===== config.mk =====
export PLATFORM = ihp-sg13g2
export DESIGN_NAME = tdc_meas_ctrl
export DESIGN_NICKNAME = d
export VERILOG_FILES = /design/src/rtl/tdc_meas_ctrl.sv
export SDC_FILE = /design/constraint.sdc
export NUM_CORES = 1
export LEC_CHECK = 0
export ABC_CLOCK_PERIOD_IN_PS = 1600
export BUFFER_PORTS_ARGS = -buffer_cell sg13g2_buf_2
export CAP_MARGIN = 25
export CORE_UTILIZATION = 45
export CTS_CLUSTER_DIAMETER = 100
export CTS_CLUSTER_SIZE = 6
export DETAILED_ROUTE_END_ITERATION = 10
export PLACE_DENSITY = 0.72
export SLEW_MARGIN = 40
export SYNTH_ARGS = -nofsm -noshare
export SYNTH_HDL_FRONTEND = slang
export SYNTH_SLANG_ARGS = --single-unit

===== constraint.sdc =====
create_clock -name clk -period 1.6 [get_ports clk]
set_input_delay 0.24 -clock clk [delete_from_list [all_inputs] [get_ports clk]]
set_output_delay 0.24 -clock clk [all_outputs]
set_load 0.01 [all_outputs]

===== src/rtl/tdc_meas_ctrl.sv =====
// Measurement sequencer for a tapped-delay-line TDC.
// Detects a rising edge on the first tap, latches the coarse clock count and
// the tap vector, encodes the fine code as a popcount and presents the result
// on a valid/ready stream. A dead-time window follows every handshake. Hits
// that arrive while the sequencer is busy are counted in a saturating counter.
module tdc_meas_ctrl #(
    parameter int NTAPS       = 12,
    parameter int FINE_W      = 4,
    parameter int COARSE_W    = 16,
    parameter int DEAD_CYCLES = 4
) (
    input  logic                clk,
    input  logic                rst_n,
    input  logic                arm,
    input  logic                cont,
    input  logic [NTAPS-1:0]    taps,
    output logic                m_valid,
    input  logic                m_ready,
    output logic [COARSE_W-1:0] m_coarse,
    output logic [FINE_W-1:0]   m_fine,
    output logic                m_sat,
    output logic                busy,
    output logic [7:0]          lost_cnt
);

    localparam int DCNT_W = (DEAD_CYCLES > 1) ? $clog2(DEAD_CYCLES) : 1;
    localparam logic [DCNT_W-1:0] DEAD_LAST = DCNT_W'(DEAD_CYCLES - 1);

    typedef enum logic [2:0] {
        S_IDLE,
        S_ARMED,
        S_ENCODE,
        S_HOLD,
        S_DEAD
    } state_t;

    state_t              state;
    logic [COARSE_W-1:0] coarse_cnt;
    logic                taps0_q;
    logic                hit_det;
    logic [NTAPS-1:0]    cap_taps;
    logic [COARSE_W-1:0] cap_coarse;
    logic [DCNT_W-1:0]   dead_cnt;

    // Counts every tap that is set; bubbles in the thermometer code are not corrected.
    function automatic logic [FINE_W-1:0] popcount(input logic [NTAPS-1:0] v);
        logic [FINE_W-1:0] n;
        n = '0;
        for (int unsigned i = 0; i < NTAPS; i++) begin
            n = n + FINE_W'(v[i]);
        end
        return n;
    endfunction

    assign hit_det = taps[0] & ~taps0_q;
    assign busy    = (state == S_ENCODE) || (state == S_HOLD) || (state == S_DEAD);

    // Free-running coarse time base, wraps naturally.
    always_ff @(posedge clk or negedge rst_n) begin
        if (!rst_n) coarse_cnt <= '0;
        else        coarse_cnt <= coarse_cnt + 1'b1;
    end

    // Previous first-tap value for rising-edge hit detection.
    always_ff @(posedge clk or negedge rst_n) begin
        if (!rst_n) taps0_q <= 1'b0;
        else        taps0_q <= taps[0];
    end

    // Hits arriving while busy are lost; counter sticks at 255.
    always_ff @(posedge clk or negedge rst_n) begin
        if (!rst_n) begin
            lost_cnt <= '0;
        end else if (hit_det && busy && (lost_cnt != 8'hFF)) begin
            lost_cnt <= lost_cnt + 8'd1;
        end
    end

    // Sequencer: capture, encode, hold result until accepted, then dead time.
    always_ff @(posedge clk or negedge rst_n) begin
        if (!rst_n) begin
            state      <= S_IDLE;
            cap_taps   <= '0;
            cap_coarse <= '0;
            dead_cnt   <= '0;
            m_valid    <= 1'b0;
            m_coarse   <= '0;
            m_fine     <= '0;
            m_sat      <= 1'b0;
        end else begin
            case (state)
                S_IDLE: begin
                    if (arm) state <= S_ARMED;
                end
                S_ARMED: begin
                    if (!arm) begin
                        state <= S_IDLE;
                    end else if (hit_det) begin
                        cap_taps   <= taps;
                        cap_coarse <= coarse_cnt;
                        state      <= S_ENCODE;
                    end
                end
                S_ENCODE: begin
                    m_fine   <= popcount(cap_taps);
                    m_sat    <= &cap_taps;
                    m_coarse <= cap_coarse;
                    m_valid  <= 1'b1;
                    state    <= S_HOLD;
                end
                S_HOLD: begin
                    if (m_ready) begin
                        m_valid  <= 1'b0;
                        dead_cnt <= '0;
                        state    <= S_DEAD;
                    end
                end
                S_DEAD: begin
                    // Counter parks at its last value so a stuck first tap
                    // keeps the exit condition pending until the tap drops.
                    if (dead_cnt == DEAD_LAST) begin
                        if (!taps[0]) state <= (arm && cont) ? S_ARMED : S_IDLE;
                    end else begin
                        dead_cnt <= dead_cnt + 1'b1;
                    end
                end
                default: state <= S_IDLE;
            endcase
        end
    end

endmodule


==> results.toml, run 1 <==
[cts]
cts_tree = "built"
clk_pin_slew_ps = 30
cts_buffers = 17
clockBufferDepth = 2
root_buffer = "buf_4"
clock_latency_ps = 330
cts_sinks = 80
cts_max_level = 4

[timing]
worst_slew_pin_slew_ps = 244.7
drv_fanout = 1
fmax_mhz = 654.1
finClkSkew_ps = 2.626
relSlewSlack_pct = 90.24
finalHoldViolations = 0
whs_ps = 105.6
min_period_ps = 1529
min_period_over_period_pct = 95.55
setup_viol = 0
drv_slew = 0
rsz0062_at_grt = "no"
fin_tns_setup_ps = 0

[layout]
n_antenna_cell = 0
drive_gt1_share_pct = 18.00
multi_input_area_um2 = 2584
stdcell_area_um2 = 7659
seqCellArea_um2 = 3921
area_growth_pct = 15.33
nFillCells = 739
fin_nets = 430

[placed_design]
io_buffers = 47
place_congestion = 0.4637
dpl.hpwl_mm = 7.853
place_area_um2 = 7218

[grt]
grt_overflow = 0
grt_pass1_vias = 2628
antenna_found_initial = 0
grt_max_degree = 17
grt_usage_pct = 6.032
grt_pass1_wl_mm = 16.80

[setup_path]
criticalPathCategory = "reg2reg"
r2r_setup_slack_ps = 70
slowest_stage = "dfrbpq_1"
end_kind = "flip-flop"
critPathLaunchType = "flip-flop"
crit_family = "XOR/XNOR gates"
required_ps = 1800
path_cells = "xnor2_1 -> xnor2_1 -> xnor2_1 -> xnor2_1 -> buf_1 -> nand2_1 -> nand2_1 -> a221oi_1 -> a21oi_1 -> a22oi_1"
cpMostUsedCell = "xnor2_1"
arrival_ps = 1730
slowest_delay_ps = 230
crit_fanout = 5
reg2reg_to = "m_fine[2]"
reg2reg_depth = 10
timing.rr.start = "cap_taps[10]"
worstPathBufferInverterCount = 1

[synthesis]
syn-cell-area_um2 = 6641
synth_compound_area_share_pct = 6.720
yosys.area.top_type = "dfrbpq_1"
ys_ff_latch = 80
synth_xor_area_share_pct = 8.088
syn_avg_cell_area_um2 = 20.69
yosysWarnings = 1
syn_nets = 338
ys.flop_type = "dfrbpq_1"
synth_comb_area_leader = "simple AND/OR/NAND/NOR gates"
synth_simple_gate_area_share_pct = 12.51
yosysSeqAreaShare_pct = 59.02
netlist-cell-type-count = 27
yosys.area.top_type_share_pct = 59.02
synth_cells = 321
synth_area_leaders = "dfrbpq_1 (59%), mux2_1 (11%), xnor2_1 (5.9%)"
synthMuxAreaShare_pct = 11.50

[worst_hold_path]
min-delay-start = "taps[11]"
hold_path.class = "in2reg"
hold_end = "cap_taps[11]"
whs_path_depth = 2

[floorplan]
rows = 31
n_tap_cell = 0
die_y_um = 156.5
die_area_um2 = 24490
pin_count = 48
core_um2 = 14170
start_util_pct = 46.85
die_x_um = 156.5

[power]
power_density_nw_per_um2 = 955.6
power.leakage_nw = 458.8
worst_ir_drop_vdd_v = 0.01314

[routing]
metal3_length_mm = 4.564
first_iter_violations = 115
wl_per_cell_um = 25.06
drc_errors = 0
vias = 2524
drt-total-wl_mm = 10.30
first_pass_iters = 4
ant_nets = 0
drt-metal2-wl_mm = 5.550
metal4_length_um = 182
viasPerCell = 6.141

[status]
violations = "fanout limit"
run_status = "finished with violations"

[job]
cap_violations = 0
[layout by cell type, fill, tap and decap left out, drive strengths merged]
master | Yosys | final
and2 | 7 | 7
a221oi | 1 | 1
and4 | 2 | 2
nand3b | 1 | 1
nor2 | 19 | 19
dlygate4sd3 | 0 | 1
nor3 | 4 | 4
nor2b | 6 | 6
and3 | 2 | 2
a22oi | 3 | 3
mux2 | 42 | 42
inv | 7 | 7
o21ai | 23 | 23
dfrbpq | 80 | 80
xnor2 | 27 | 27
xor2 | 10 | 10
a21o | 5 | 5
or2 | 2 | 2
nor4 | 1 | 1
nand2b | 6 | 6
a21oi | 14 | 14
nand4 | 7 | 7
nand3 | 12 | 12
buf | 12 | 101
nand2 | 28 | 28
[power by group]
group,switching (mW),internal [mW]
clock,0.484,0.751
sequential,0.239,3.28
combinational,1.37,1.20
[worst max-delay path by stage]
| stage | endpoint | cells past startpoint | slack, ps | from |
|---|---|---|---|---|
| 2_1_floorplan | m_fine[2] | 9 | 90 | cap_taps[7] |
| 3_3_place_gp | m_fine[2] | 10 | 80 | cap_taps[10] |
| 3_5_place_dp | m_fine[2] | 10 | 30 | cap_taps[10] |
| 4_1_cts | m_fine[2] | 10 | 20 | cap_taps[10] |
| 5_1_grt | m_fine[2] | 9 | 3 | cap_taps[10] |
| 6_report | m_fine[2] | 10 | 70 | cap_taps[10] |
[repair_timing]
item | 4_1_cts | 5_1_grt
hold buffers | 0 | 1
setup buffers | 0 | 3
resized for setup | 0 | 3
setup endpoints to repair | 0 | 3
hold endpoints to repair | 0 | 1
[sequential cells by signal, indices dropped and copies added, names as in the netlist, 2 cells and up]
name	flops
cap_coarse	16
coarse_cnt	16
m_coarse	16
cap_taps	12
lost_cnt	8
m_fine	4
state	3
dead_cnt	2
[cells by family after synthesis]
| group | count (synthesis) |
|---|---|
| AND/OR/NAND/NOR | 97 |
| flip-flops | 80 |
| AO/OA/AOI/OAI | 46 |
| multiplexers | 42 |
| XOR/XNOR | 37 |
| buffers and inverters | 19 |
[worst reg2reg max path, stage by stage, from the launching register on]
cell and delay (ps):
dfrbpq_1 230, xnor2_1 120, xnor2_1 120, xnor2_1 200, xnor2_1 140, buf_1 120, nand2_1 70, nand2_1 80
a221oi_1 170, a21oi_1 90, a22oi_1 70
[routing by layer]
layer   GRT usage, %  share of wire [%]  vias to the layer above
Metal3         9.444                 44                       39
Metal1             -                  -                     1346
Metal2         15.33                 54                     1137
Metal4             0                1.8                        2
Metal5             0              0.029                        -
[metrics by stage]
| step | utilization (%) | cells | worst slack, ps | power, mW |
|---|---|---|---|---|
| after global routing | 54.03 | 411 | 2.582 | 7.722 |
| after CTS | 53.69 | 407 | 22.16 | 7.243 |
| final | 54.03 | 411 | 71.16 | 7.318 |
| after global placement | 50.92 | 390 | 77.54 | 5.899 |
| after floorplan | - | 321 | 94.36 | 5.358 |
| after detailed placement | 50.92 | 390 | 25.65 | 5.972 |
[cell type report]
| cell class | instances | area share, % |
|---|---|---|
| sequential | 80 | 51.20 |
| multi-input combinational | 222 | 33.74 |
| timing repair buffer | 85 | 9.453 |
| clock buffer | 17 | 5.117 |
| inverter | 7 | 0.4975 |
[cell usage after synthesis (2+ instances only)]
cell / count
a21o_1: 5
a21oi_1: 14
a22oi_1: 3
and2_1: 7
and3_1: 2
and4_1: 2
buf_1: 10
dfrbpq_1: 80
inv_1: 7
mux2_1: 41
nand2_1: 28
nand2b_1: 6
nand3_1: 12
nand4_1: 7
nor2_1: 19
nor2b_1: 6
nor3_1: 4
o21ai_1: 23
or2_1: 2
xnor2_1: 27
xor2_1: 10
Power figures use the tool's default switching activity.
==> run 2: changes to the inputs <==
RECOVER_POWER = 100   (was default)
==> run 2 against run 1 <==
Compared with the run above: the run still ends with fanout limit unresolved; routed wire length fell by 0.49%; sequential power about the same; final cell count did not move; clock power about the same; critical endpoint unchanged; largest cell class unchanged.
==> results.toml, run 2 (synthesized netlist as in run 1, its figures left out) <==
[layout]
final_common_cell = "dfrbpq_1"
final_cell_mix = "dfrbpq_1 (79), buf_1 (68), mux2_1 (41), nand2_1 (28), xnor2_1 (27)"
fin_util_pct = 53.55
fin_nets = 430
drive_gt1_share_pct = 8.759
stdcell_area_um2 = 7590
reg_top3 = "cap_coarse x16, coarse_cnt x16, m_coarse x16"
area_growth_pct = 14.29
n_antenna_cell = 0

[grt]
antenna_found_initial = 0
grt_max_degree = 17
grt_pass1_vias = 2628
grt_pass1_wl_mm = 16.80
grt_usage_pct = 6.032
grt_overflow = 0

[status]
run_status = "finished with violations"
violations = "fanout limit"

[setup_path]
crit_fanout = 5
criticalPathCategory = "reg2reg"
end_kind = "flip-flop"
reg2reg_to = "m_fine[2]"
arrival_ps = 1720
reg2reg_depth = 10
required_ps = 1800
timing.rr.start = "cap_taps[10]"
critPathLaunchType = "flip-flop"
r2r_setup_slack_ps = 80

[floorplan]
pin_count = 48
die_x_um = 156.5
die_area_um2 = 24490
n_tap_cell = 0
start_util_pct = 46.85
core_um2 = 14170
die_y_um = 156.5
rows = 31

[timing]
finalHoldViolations = 0
finClkSkew_ps = 2.881
fin_tns_setup_ps = 0
drv_slew = 0
worst_slew_pin_slew_ps = 245.9
fmax_mhz = 655.8
worst_slack_ps = 75.18
rsz0062_at_grt = "no"
setup_viol = 0
min_period_over_period_pct = 95.30
min_period_ps = 1525
relSlewSlack_pct = 90.19
drv_fanout = 1

[power]
p_sw_mw = 2.080
clockPowerShare_pct = 17.0
share_comb_of_total_power_pct = 34.6
power.leakage_nw = 459.3
power_density_nw_per_um2 = 957.8
netSwitchingFraction_pct = 28.62
total_power_mw = 7.269
p_int_mw = 5.189
worst_ir_drop_vdd_v = 0.01315
power_frac_seq_pct = 48.4

[worst_hold_path]
hold_end = "cap_taps[11]"
hold_path.class = "in2reg"
whs_path_depth = 2
min-delay-start = "taps[11]"

[cts]
clockBufferDepth = 2
clk_pin_slew_ps = 30
cts_max_level = 4
clock_latency_ps = 330
root_buffer = "buf_4"
cts_sinks = 80
cts_tree = "built"
cts_buffers = 17

[placed_design]
place_congestion = 0.4637
dpl.hpwl_mm = 7.853
io_buffers = 47
dpl_worst_slack_ps = 25.65
place_area_um2 = 7218

[routing]
vias = 2527
ant_nets = 0
first_iter_violations = 137
first_pass_iters = 4
viasPerCell = 6.148
drt-total-wl_mm = 10.25
wl_per_cell_um = 24.94
drc_errors = 0

[job]
cap_violations = 0
==> run 2: changes by cell type in the layout (fill, tap and decap cells not counted) <==
cell   delta
buf_1    +38
buf_2    -38
==> run 2: repair_timing <==
item	4_1_cts	5_1_grt
endpoints found under the hold margin	0	1
setup buffers	0	3
endpoints found under the setup margin	0	3
resized for setup	0	3
hold buffers	0	1
==> run 2: stage by stage <==
stage	hold WS [ps]	instances
finish	105.9	411
global route	56.95	411
CTS	8.920	407
detailed placement	271.9	390
global placement	270.6	390
floorplan	257.1	321
==> run 2: how the worst max path moves through the flow <==
stage / start / to / cells after the start
4_1_cts: cap_taps[10] / m_fine[2] / 10
3_3_place_gp: cap_taps[10] / m_fine[2] / 10
2_1_floorplan: cap_taps[7] / m_fine[2] / 9
6_report: cap_taps[10] / m_fine[2] / 10
3_5_place_dp: cap_taps[10] / m_fine[2] / 10
5_1_grt: cap_taps[10] / m_fine[2] / 9
==> run 2: power groups by stage <==
stage / Clock, mW / Combinational (mW) / Sequential (mW)
floorplan: 0 / 1.86 / 3.50
global placement: 0 / 2.37 / 3.53
detailed placement: 0 / 2.43 / 3.54
CTS: 1.27 / 2.46 / 3.52
global route: 1.35 / 2.77 / 3.56
finish: 1.24 / 2.51 / 3.52
==> run 2: layout make-up <==
type                            count  area, µm²
Sequential cell                    80       3921
Clock buffer                       17      391.9
Timing Repair Buffer               85      655.0
Inverter                            7      38.10
Fill cell                         749       6584
Multi-Input combinational cell    222       2584
==> run 2: layer usage <==
layer	track usage, %	routed length, µm	vias to the layer above
Metal2	15.33	5495	1135
Metal1	-	-	1345
Metal4	0	214	2
Metal3	9.444	4536	45
Metal5	0	5	-
==> run 2: worst max-delay path: stages (launching register included) <==
cell      delay, ps
dfrbpq_1        230
xnor2_1         120
xnor2_1         120
xnor2_1         200
xnor2_1         130
buf_1           110
nand2_1          70
nand2_1          80
a221oi_1        170
a21oi_1          90
a22oi_1          70
